--- src/rtl/kernel_table_loader.sv ---
// Kernel table write-side master: packs host stream words into table lines.
// Optional: define KERNEL_TABLE_LOADER_CHECKSUM_EN for an XOR checksum output.
module kernel_table_loader #(
  parameter int ADDR_WIDTH = 9,
  parameter int CONST_POINTER_WIDTH = 9,
  parameter int LOCATION_INFORMATION_POINTER_WIDTH = 9,
  parameter int CONTEXT_POINTER_WIDTH = 9,
  parameter int DATA_WIDTH = 32,
  localparam int LINE_WIDTH = 2*CONST_POINTER_WIDTH
    + LOCATION_INFORMATION_POINTER_WIDTH
    + CONTEXT_POINTER_WIDTH,
  localparam int WORDS =
    (LINE_WIDTH + DATA_WIDTH - 1) / DATA_WIDTH,
  localparam int WCW = (WORDS > 1) ? $clog2(WORDS) : 1
) (
  input  logic                  clk_i,
  input  logic                  rst_n_i,
  input  logic                  start_i,
  input  logic [ADDR_WIDTH-1:0] base_addr_i,
  input  logic [ADDR_WIDTH:0]   nr_of_entries_i,
  input  logic [DATA_WIDTH-1:0] data_i,
  input  logic                  data_valid_i,
  output logic                  data_ready_o,
  output logic [ADDR_WIDTH-1:0] memory_write_addr_o,
  output logic [LINE_WIDTH-1:0] memory_line_o,
  output logic                  write_memory_en_o,
  output logic                  busy_o,
  output logic                  done_o
`ifdef KERNEL_TABLE_LOADER_CHECKSUM_EN
  ,
  output logic [LINE_WIDTH-1:0] checksum_o
`endif
);

  typedef enum logic [1:0] {
    S_IDLE,
    S_LOAD,
    S_WRITE,
    S_DONE
  } state_t;

  state_t r_state;
  state_t w_next;

  logic [ADDR_WIDTH-1:0]       r_addr;
  logic [ADDR_WIDTH:0]         r_remaining;
  logic [WCW-1:0]              r_word_cnt;
  logic [WORDS*DATA_WIDTH-1:0] r_buf;
  logic [WORDS*DATA_WIDTH-1:0] w_buf_next;
  logic [ADDR_WIDTH-1:0]       r_mem_addr;
  logic [LINE_WIDTH-1:0]       r_mem_line;
  logic                        w_accept;
  logic                        w_last;
  logic                        w_start;

  assign w_start  = (r_state == S_IDLE) && start_i;
  assign w_accept = (r_state == S_LOAD) && data_valid_i;
  assign w_last   = (r_word_cnt == WCW'(WORDS-1));

  always_comb begin
    w_buf_next = r_buf;
    for (int k = 0; k < WORDS; k++) begin
      if (r_word_cnt == WCW'(k))
        w_buf_next[k*DATA_WIDTH +: DATA_WIDTH] = data_i;
    end
  end

  always_comb begin
    w_next = r_state;
    unique case (r_state)
      S_IDLE:
        if (start_i)
          w_next = (nr_of_entries_i != '0) ? S_LOAD : S_DONE;
      S_LOAD:
        if (w_accept && w_last)
          w_next = S_WRITE;
      S_WRITE:
        w_next = (r_remaining != (ADDR_WIDTH+1)'(1))
          ? S_LOAD : S_DONE;
      S_DONE:
        w_next = S_IDLE;
      default:
        w_next = S_IDLE;
    endcase
  end

  always_ff @(posedge clk_i or negedge rst_n_i) begin
    if (!rst_n_i) r_state <= S_IDLE;
    else          r_state <= w_next;
  end

  always_ff @(posedge clk_i or negedge rst_n_i) begin
    if (!rst_n_i) begin
      r_addr      <= '0;
      r_remaining <= '0;
      r_word_cnt  <= '0;
      r_buf       <= '0;
      r_mem_addr  <= '0;
      r_mem_line  <= '0;
    end else begin
      if (w_start) begin
        r_addr      <= base_addr_i;
        r_remaining <= nr_of_entries_i;
        r_word_cnt  <= '0;
        r_buf       <= '0;
      end
      if (w_accept) begin
        r_buf <= w_buf_next;
        if (w_last) begin
          r_word_cnt <= '0;
          r_mem_addr <= r_addr;
          r_mem_line <= w_buf_next[LINE_WIDTH-1:0];
        end else begin
          r_word_cnt <= r_word_cnt + WCW'(1);
        end
      end
      if (r_state == S_WRITE) begin
        r_addr      <= r_addr + ADDR_WIDTH'(1);
        r_remaining <= r_remaining - (ADDR_WIDTH+1)'(1);
        r_word_cnt  <= '0;
      end
    end
  end

`ifdef KERNEL_TABLE_LOADER_CHECKSUM_EN
  logic [LINE_WIDTH-1:0] r_checksum;

  always_ff @(posedge clk_i or negedge rst_n_i) begin
    if (!rst_n_i)
      r_checksum <= '0;
    else if (w_start)
      r_checksum <= '0;
    else if (r_state == S_WRITE)
      r_checksum <= r_checksum ^ r_mem_line;
  end

  assign checksum_o = r_checksum;
`endif

  assign data_ready_o        = (r_state == S_LOAD);
  assign write_memory_en_o   = (r_state == S_WRITE);
  assign done_o              = (r_state == S_DONE);
  assign busy_o              = (r_state != S_IDLE);
  assign memory_write_addr_o = r_mem_addr;
  assign memory_line_o       = r_mem_line;

endmodule

--- config.mk ---
export PLATFORM = asap7
export DESIGN_NAME = kernel_table_loader
export DESIGN_NICKNAME = d
export VERILOG_FILES = /design/src/rtl/kernel_table_loader.sv
export SDC_FILE = /design/constraint.sdc
export NUM_CORES = 1
export LEC_CHECK = 0
export BUFFER_PORTS_ARGS = -buffer_cell BUFx2_ASAP7_75t_R
export CORE_MARGIN = 1
export CORE_UTILIZATION = 45
export CORNER = TC
export CTS_CLUSTER_SIZE = 28
export DETAILED_ROUTE_END_ITERATION = 12
export HOLD_SLACK_MARGIN = 6.0
export MAX_ROUTING_LAYER = M5
export PLACE_DENSITY = 0.8
export SYNTH_ARGS = -nofsm -noshare
export SYNTH_HDL_FRONTEND = slang
export SYNTH_SLANG_ARGS = --single-unit
export TNS_END_PERCENT = 20
--- constraint.sdc ---
# times in ps, capacitances in fF
create_clock -name clk_i -period 240 [get_ports clk_i]
set_clock_uncertainty 20 [all_clocks]
set_input_delay 12 -clock clk_i [delete_from_list [all_inputs] [get_ports clk_i]]
set_output_delay 12 -clock clk_i [all_outputs]
set_load 3 [all_outputs]
==> results of run 1 <==
[path summary, 6_finish.rpt]
check / start / to / cells past startpoint
setup / recovery: r_state[0]$_DFFE_PN0P_ / memory_line_o[8]$_DFFE_PN0P_ / 6
hold / removal: base_addr_i[4] / r_addr[4]$_DFFE_PN0P_ / 6
hold reg to reg: r_buf[0]$_DFFE_PN0P_ / memory_line_o[0]$_DFFE_PN0P_ / 2
setup reg to reg: r_state[0]$_DFFE_PN0P_ / memory_line_o[8]$_DFFE_PN0P_ / 6
min in group asynchronous: rst_n_i / memory_line_o[1]$_DFFE_PN0P_ / 6
max in group asynchronous: rst_n_i / r_remaining[3]$_DFFE_PN0P_ / 7
[where the power goes]
group	total, mW	internal (mW)	switching (mW)
Combinational	1.47	0.774	0.700
Sequential	1.01	0.842	0.167
Clock	0.271	0.117	0.154
[registers in the layout, summed over array words and instances, names as in the netlist]
signal and cells:
memory_line_o 36, r_remaining 10, r_buf 32, r_word_cnt 1, r_addr 9, r_state 2, memory_write_addr_o 9
[cell usage in the layout, fill, tap and decap left out, types with 2 or more instances in the layout]
cell / n
INVx1: 96
OA21x2: 43
BUFx12f: 5
DFFASRHQNx1: 99
TIEHIx1: 99
OR4x1: 3
NOR2x1: 5
AND2x2: 4
INVx4: 3
AOI211x1: 2
AND5x2: 3
OA211x2: 2
BUFx10: 2
OR3x1: 10
BUFx2: 304
AND2x4: 3
OR2x2: 5
AO22x2: 30
AOI21x1: 3
NOR2x2: 2
AO21x1: 19
AO221x1: 3
BUFx6f: 28
BUFx3: 27
AND3x1: 10
AO22x1: 5
AO32x1: 7
NAND2x2: 18
OAI21x1: 4
NAND2x1: 26
BUFx4: 11
[critical path, cell delays in order (launching register included)]
cell and delay (ps):
DFFASRHQNx1 65, BUFx3 27, OR4x2 58, BUFx6f 30, BUFx12f 23, NAND2x2 11
OA21x2 23
[routing by layer]
| layer | track usage, % | vias to the layer above |
|---|---|---|
| M1 | - | 2238 |
| M2 | 22.87 | 3245 |
| M3 | 22.35 | 485 |
| M4 | 2.428 | 68 |
| M5 | 3.268 | 0 |
| M6 | - | 0 |
| M7 | - | - |
[logic make-up (layout without fill, tap and decap cells)]
logic type                count (synthesis)  in the layout
AOI/OAI and AO/OA                       122            122
buffers and inverters                   121            478
DFF                                      99             99
and+or+nand+nor                          96             96
other                                     1             99
xor gates and xnor gates                  1              1
[area by class of cell]
class                      instances  area, um^2  area share, %
sequential                        99       37.53          35.47
timing repair buffer             364       30.02          28.37
multi-input combinational        219       25.22          23.84
inverter                          99       4.461          4.217
tie                               99       4.330          4.093
tap                               90       2.624          2.480
clock buffer                      14       1.545          1.461
clock inverter                     1     0.07290        0.06890
[what timing repair did]
item                                    in CTS  in global routing
hold buffers                               158                 45
resized for setup                           57                  7
pin swaps                                   29                 23
endpoints found under the hold margin      157                 29
endpoints found under the setup margin     101                103
setup buffers                               10                  1
gates cloned                                 4                  1
==> results.json, run 1 <==
{
  "syn-instance-count": 440,
  "critPathArrivalTime_ps": 309,
  "synth-simple-area-share_pct": 13.08,
  "finalSetupViolations": 103,
  "synth.cells.most_frequent": "DFFASRHQNx1 (99), INVx1 (96), NAND2x1 (43), OA21x2 (43), AO22x2 (30)",
  "syn2layout_area_growth_pct": 56.67,
  "required_ps": 268,
  "outcome": "finished, violations left",
  "synth_top_area_share_pct": 55.57,
  "layout-drive-gt1-share_pct": 55.64,
  "synth_xor_area_share_pct": 0.2375,
  "setup_tns_ps": -2837,
  "fmax_mhz": 3561,
  "die_height_um": 14.25,
  "end_kind": "flop",
  "max-vdd-ir-drop_mv": 5.980,
  "core_area_um2": 148.3,
  "avgSynthCellArea_um2": 0.1535,
  "cts_tree": "done",
  "dr_wl_m3_mm": 1.021,
  "ys_seq_area_share_pct": 55.57,
  "highest_layer": "M5",
  "start_kind": "flop",
  "synth_area_leaders": "DFFASRHQNx1 (56%), OA21x2 (6.5%), AO22x2 (6.5%), INVx1 (6.2%), NAND2x1 (5.6%)",
  "cts_buffers": 9,
  "whs_ps": 10.69,
  "crit_type": "reg -> reg",
  "synth_compound_area_share_pct": 21.22,
  "layout.nets": 946,
  "start_util_pct": 45.55,
  "drt-total-wl_mm": 1.881,
  "violations": "setup timing",
  "wl_per_cell_um": 1.910,
  "leakage_nw": 78.57,
  "gp_congestion": 0.5982,
  "insertion_delay_ps": 66,
  "final_area_um2": 105.8,
  "grt.total_usage_pct": 13.62,
  "grt_overflow": 0,
  "dieArea_um2": 203.1,
  "diodes": 0,
  "drtIter0Drc": 137,
  "grt_max_degree": 42,
  "placed_cell_area_um2": 84.52,
  "ios": 104,
  "dp.final_hpwl_mm": 1.052,
  "finalHoldViolations": 0,
  "routed_via_density": 6.128,
  "reg2reg_slack_ps": -41,
  "drtAntennaViolNets": 0,
  "clkSlewWorstSetupHoldPaths_ps": 28,
  "final.fill_count": 586,
  "async_flop_share_pct": 100.0,
  "wl_m2_um": 605,
  "grt_setup_unrepaired": "yes",
  "grt_pass1_vias": 5666,
  "firstDrtPassIters": 4,
  "vias": 6036,
  "pre_cts_ws_ps": -26.96,
  "syn-cell-area_um2": 67.54,
  "rows": 45,
  "synth_top_area_cell": "DFFASRHQNx1",
  "yosysUniqueCellTypes": 39,
  "cts-root-buf": "BUFx4",
  "clockBufferDepth": 2,
  "yosysMostFrequentCell": "DFFASRHQNx1",
  "period_minus_slack_ps": 280.8,
  "route.m4.wl_um": 190,
  "finalNonFillerCells": 985,
  "dp_cells": 751,
  "ys_ff_latch": 99,
  "die_w_um": 14.25,
  "synth-warning-count": 1,
  "period_share_pct": 117.0,
  "p_per_area_nw_per_um2": 26030,
  "synth_fa_ha_area_share_pct": 0,
  "drc": 0,
  "grt_pass1_wl_mm": 2.793,
  "cts.sinks": 99,
  "ys.flop_type": "DFFASRHQNx1",
  "place.port_buffers": 103,
  "htree_levels": 3,
  "final_max_slew_viol_count": 0,
  "final_util_pct": 71.36,
  "holdCritPathClass": "in -> reg",
  "cap_violations": 0,
  "cp_max_fo": 7,
  "slew_headroom_pct": 63.01,
  "p_total_mw": 2.754,
  "setup_slack_ps": -40.79,
  "worstMarginPinSlew_ps": 118.4,
  "synth_comb_area_leader": "compound AO/OA/AOI/OAI gates"
}
No activity file was read; power rests on OpenSTA's default activity.
==> inputs of run 2 (changes only) <==
==> constraint.sdc (replaced) <==
# times in ps, capacitances in fF
create_clock -name clk_i -period 240 [get_ports clk_i]
set_clock_uncertainty 20 [all_clocks]
set_input_delay 48 -clock clk_i [delete_from_list [all_inputs] [get_ports clk_i]]
set_output_delay 48 -clock clk_i [all_outputs]
set_load 3 [all_outputs]
==> run 2 against run 1 <==
- the flow still finishes with violations (setup timing)
- cell area decreased by 5.4%
- first-iteration DRC count decreased by 6.6%
- flip-flop and latch count unchanged
- via count decreased by 8.3%
- routed wire length decreased by 14%
- cell count decreased by 10%
- register-to-register slack got worse by 2 ps
- clock power increased by 11%
- total power increased by 2.3%
- critical path type is now reg -> out
- largest power group unchanged
- highest routed layer unchanged
==> results.json, run 2 (synthesis gave the netlist of run 1 again) <==
{
  "clkSlewWorstSetupHoldPaths_ps": 28,
  "leakage_nw": 76.94,
  "dp.final_hpwl_mm": 1.068,
  "p_per_area_nw_per_um2": 28130,
  "setup_slack_ps": -58.14,
  "routed_via_density": 6.272,
  "cts.sinks": 99,
  "cp_max_fo": 4,
  "dr_wl_m3_um": 822,
  "wl_m2_um": 571,
  "start_kind": "flop",
  "grt_setup_unrepaired": "yes",
  "vias": 5532,
  "violations": "setup timing",
  "die_height_um": 14.25,
  "placed_cell_area_um2": 84.84,
  "drc": 0,
  "p_total_mw": 2.817,
  "final_cell_mix": "BUFx2 (146), DFFASRHQNx1 (99), TIEHIx1 (99)",
  "largest_register_ffs": 36,
  "grt_overflow": 0,
  "layout-drive-gt1-share_pct": 50.76,
  "grt_pass1_wl_mm": 2.603,
  "cap_violations": 0,
  "drtAntennaViolNets": 0,
  "gp_congestion": 0.6002,
  "cts_tree": "done",
  "crit_top_cell": "BUFx6f",
  "seq_area_um2": 37.53,
  "final.fill_count": 639,
  "crit_type": "reg -> out",
  "final_area_um2": 100.1,
  "firstDrtPassIters": 3,
  "worstPathCellList": "BUFx3 > BUFx6f > NAND2x2 > BUFx6f > BUFx6f",
  "syn2layout_area_growth_pct": 48.25,
  "critPathArrivalTime_ps": 230,
  "cts_buffers": 9,
  "ios": 104,
  "worstMarginPinSlew_ps": 133.9,
  "diodes": 0,
  "required_ps": 172,
  "clockBufferDepth": 2,
  "holdCritPathClass": "in -> reg",
  "max_stage_delay_ps": 68,
  "insertion_delay_ps": 66,
  "slowest_stage": "DFFASRHQNx1",
  "start_util_pct": 45.55,
  "drt-total-wl_mm": 1.619,
  "dieArea_um2": 203.1,
  "htree_levels": 3,
  "period_minus_slack_ps": 298.1,
  "die_w_um": 14.25,
  "grt_pass1_vias": 5343,
  "route.m4.wl_um": 172,
  "cts-root-buf": "BUFx4",
  "layout.nets": 844,
  "place.port_buffers": 103,
  "fmax_mhz": 3354,
  "wl_per_cell_um": 1.836,
  "core_area_um2": 148.3,
  "period_share_pct": 124.2,
  "multiInputGateArea_um2": 25.03,
  "setup_tns_ps": -3126,
  "finalHoldViolations": 0,
  "outcome": "finished, violations left",
  "slew_headroom_pct": 58.16,
  "grt_max_degree": 34,
  "end_kind": "output pin",
  "rows": 45,
  "finalSetupViolations": 129,
  "max-vdd-ir-drop_mv": 7.153,
  "final_max_slew_viol_count": 0,
  "layout_commonest_cell": "BUFx2",
  "drtIter0Drc": 128,
  "grt.total_usage_pct": 12.57
}
## run 2: changes by cell type in the layout (fill, tap and decap cells not counted), moves of 3 or more
cell and change:
NAND2x2 +7, AND5x2 -3, NAND2x1 -7, AND5x1 +3, BUFx3 +48, BUFx12f +5, BUFx2 -158
## run 2: power by group
part	internal (mW)	total, mW	switching [mW]	leakage (nW)
Combinational	0.823	1.51	0.684	57.4
Sequential	0.842	1.01	0.168	17.1
Clock	0.148	0.300	0.152	2.47
## run 2: cell type report
| cell class | instances | share of cell area [%] |
|---|---|---|
| Multi-Input combinational cell | 219 | 25.00 |
| Tap cell | 90 | 2.621 |
| Clock buffer | 14 | 1.879 |
| Tie cell | 99 | 4.325 |
| Inverter | 99 | 4.471 |
| Sequential cell | 99 | 37.48 |
| Timing Repair Buffer | 262 | 24.22 |
## run 2: per-layer routing
layer	global-route usage, %	vias up	part of all wire [%]
M7	-	-	0
M5	2.929	0	3.2
M6	-	0	0
M1	-	2033	-
M4	2.161	58	11
M2	22.40	2997	35
M3	19.71	444	51
## run 2: what timing repair did
action / in CTS / in global routing
gates resized for setup: 82 / 44
setup buffers: 9 / 5
cloned: 4 / 4
pin swaps: 9 / 12
hold buffers: 91 / 1
setup endpoints to repair: 137 / 145
endpoints found under the hold margin: 83 / 1
## run 2: worst paths after layout
kind / start / end / slack, ps / cells after the start
worst min-delay path: data_valid_i / r_word_cnt$_DFFE_PN0P_ / 8 / 4
min in group asynchronous: rst_n_i / r_buf[22]$_DFFE_PN0P_ / 11 / 4
worst max register to register: r_state[1]$_DFFE_PN0P_ / memory_line_o[2]$_DFFE_PN0P_ / -43 / 7
worst min register to register: r_buf[27]$_DFFE_PN0P_ / r_buf[27]$_DFFE_PN0P_ / 47 / 2
max in group asynchronous: rst_n_i / memory_line_o[35]$_DFFE_PN0P_ / 121 / 4
worst max-delay path: r_state[1]$_DFFE_PN0P_ / busy_o / -58 / 5
## run 2: worst max-delay path: cells and delay by family (launching register included)
kind	cells	cell delay, ps
buffers and inverters	4	82
AND/OR/NAND/NOR	1	12
flip-flops	1	68
## run 2: through the flow
stage	instances	utilization (%)	setup WS (ps)	hold slack, ps
6_report	882	67.52	-58.14	8.439
5_1_grt	882	67.52	-65.03	7.416
4_1_cts	872	65.57	-54.79	6.020
3_5_place_dp	754	57.22	-26.17	45.73
3_3_place_gp	754	57.22	-20.58	45.75
2_1_floorplan	538	-	-19.13	6.837
==> inputs of run 3 (changes only) <==
--- a/config.mk
+++ b/config.mk
@@ -13,7 +13,7 @@
 export DETAILED_ROUTE_END_ITERATION = 12
 export HOLD_SLACK_MARGIN = 6.0
 export MAX_ROUTING_LAYER = M5
-export PLACE_DENSITY = 0.8
+export PLACE_DENSITY = 0.71
 export SYNTH_ARGS = -nofsm -noshare
 export SYNTH_HDL_FRONTEND = slang
 export SYNTH_SLANG_ARGS = --single-unit
==> run 3 against run 2 <==
- count of clock-buffer cells in the layout unchanged
- largest power group unchanged
- fmax decreased by 2.4%
- sequential power hardly changed
- combinational power fell by 3%
- core utilization fell by 1.4 points
- routed wire length is 1.1% lower
- via count decreased by 2.3%
- clock power fell by 10%
- flip-flop and latch count unchanged
- worst setup slack got worse by 7.4 ps
- the flow still finishes with violations (setup timing)
- total power decreased by 3.0%
- register-to-register slack improved by 3 ps
==> results.json, run 3 (synthesis gave the netlist of run 1 again) <==
{
  "outcome": "finished, violations left",
  "violations": "setup timing",
  "final_area_um2": 98.05,
  "period_minus_slack_ps": 305.5,
  "finalNonFillerCells": 880,
  "fmax_mhz": 3273,
  "layout_commonest_cell": "BUFx2",
  "die_height_um": 14.25,
  "crit_top_cell": "BUFx4f",
  "cts.sinks": 99,
  "setup_tns_ps": -3108,
  "ios": 104,
  "p_per_area_nw_per_um2": 27870,
  "core_area_um2": 148.3,
  "final_cell_mix": "BUFx2 (148), DFFASRHQNx1 (99), TIEHIx1 (99)",
  "drc": 0,
  "gp_congestion": 0.6087,
  "slew_headroom_pct": 67.80,
  "die_w_um": 14.25,
  "grt.total_usage_pct": 12.82,
  "dp_cells": 751,
  "grt_pass1_wl_mm": 2.611,
  "routed_via_density": 6.143,
  "wl_per_cell_um": 1.819,
  "firstDrtPassIters": 3,
  "clockBufferDepth": 2,
  "worstMarginPinSlew_ps": 103.0,
  "grt_setup_unrepaired": "yes",
  "vias": 5406,
  "holdCritPathClass": "in -> reg",
  "leakage_nw": 71.86,
  "drtAntennaViolNets": 0,
  "slowest_stage": "DFFASRHQNx1",
  "grt_max_degree": 27,
  "final_max_slew_viol_count": 0,
  "syn2layout_area_growth_pct": 45.18,
  "htree_levels": 3,
  "cts_tree": "done",
  "grt_pass1_vias": 5314,
  "drt-total-wl_mm": 1.601,
  "insertion_delay_ps": 66,
  "finalSetupViolations": 123,
  "max-vdd-ir-drop_mv": 6.053,
  "drtIter0Drc": 119,
  "cp_max_fo": 4,
  "start_util_pct": 45.55,
  "dieArea_um2": 203.1,
  "layout.nets": 841,
  "crit_type": "reg -> out",
  "diodes": 0,
  "grt_overflow": 0,
  "cts_buffers": 9,
  "required_ps": 172,
  "worstPathCellList": "BUFx3 > BUFx4f > AND2x4 > BUFx4f",
  "rows": 45,
  "setup_slack_ps": -65.54,
  "place.port_buffers": 103,
  "cts-root-buf": "BUFx4",
  "dp.final_hpwl_mm": 1.027,
  "critPathArrivalTime_ps": 238,
  "clkSlewWorstSetupHoldPaths_ps": 28,
  "end_kind": "output pin",
  "finalHoldViolations": 0,
  "placed_cell_area_um2": 84.23,
  "whs_ps": 11.60,
  "max_stage_delay_ps": 77,
  "final_util_pct": 66.13,
  "layout-drive-gt1-share_pct": 49.49,
  "start_kind": "flop",
  "period_share_pct": 127.3,
  "largest_register_ffs": 36,
  "cap_violations": 0
}
==> run 3: changes by cell type in the layout (fill, tap and decap cells not counted), sizes merged <==
cell and delta:
BUF -3, INV +1
==> run 3: layout make-up <==
cell class                      count  area (um^2)
Clock inverter                      1      0.08748
Sequential cell                    99        37.53
Clock buffer                       14        1.516
Fill cell                         756        50.23
Timing Repair Buffer              259        22.85
Tie cell                           99        4.330
Multi-Input combinational cell    219        24.65
Tap cell                           90        2.624
Inverter                           99        4.461
==> run 3: worst max-delay path: cells and delay by family (launching register included) <==
family	cells	cell delay [ps]
DFF	1	77
and+or+nand+nor	1	22
buffers and inverters	3	71
==> run 3: routing by layer <==
| metal | share of wire [%] | up-vias | wire length, um | global-route usage (%) |
|---|---|---|---|---|
| M5 | 3.4 | 0 | 54 | 3.149 |
| M2 | 36 | 2936 | 582 | 22.52 |
| M4 | 10 | 57 | 161 | 2.486 |
| M7 | 0 | - | 0 | - |
| M1 | - | 2028 | - | - |
| M3 | 50 | 385 | 804 | 20.02 |
| M6 | 0 | 0 | 0 | - |
==> run 3: final timing paths <==
check                                       startpoint                             to  depth (start not counted)  slack, ps
worst max-delay path            r_state[1]$_DFFE_PN0P_                   data_ready_o                          4        -66
worst min register to register   r_buf[13]$_DFFE_PN0P_  memory_line_o[13]$_DFFE_PN0P_                          2         46
max in group asynchronous                      rst_n_i     r_remaining[6]$_DFFE_PN0P_                          4        139
worst max register to register  r_state[1]$_DFFE_PN0P_          r_buf[26]$_DFFE_PN0P_                          7        -40
worst min-delay path                    base_addr_i[2]          r_addr[2]$_DFFE_PN0P_                          4         12
min in group asynchronous                      rst_n_i           r_buf[3]$_DFFE_PN0P_                          4         13
==> run 3: where the power goes <==
group	switching (mW)	leakage (nW)	internal (mW)
sequential	0.158	17.1	0.841
clock	0.156	1.93	0.113
combinational	0.672	52.9	0.792
==> run 3: what timing repair did <==
action                     4_1_cts  5_1_grt
setup buffers                   12        2
setup endpoints to repair      134      148
hold buffers                    91        1
hold endpoints to repair        76        1
cloned                           8        0
pin swaps                        3        3
resized for setup               94        9
==> run 3: stage by stage <==
stage	setup slack (ps)	total power, mW
after floorplan	-19.13	1.912
after global placement	-16.25	2.230
after detailed placement	-18.46	2.249
after CTS	-66.88	2.722
after global routing	-74.07	2.827
final	-65.54	2.733
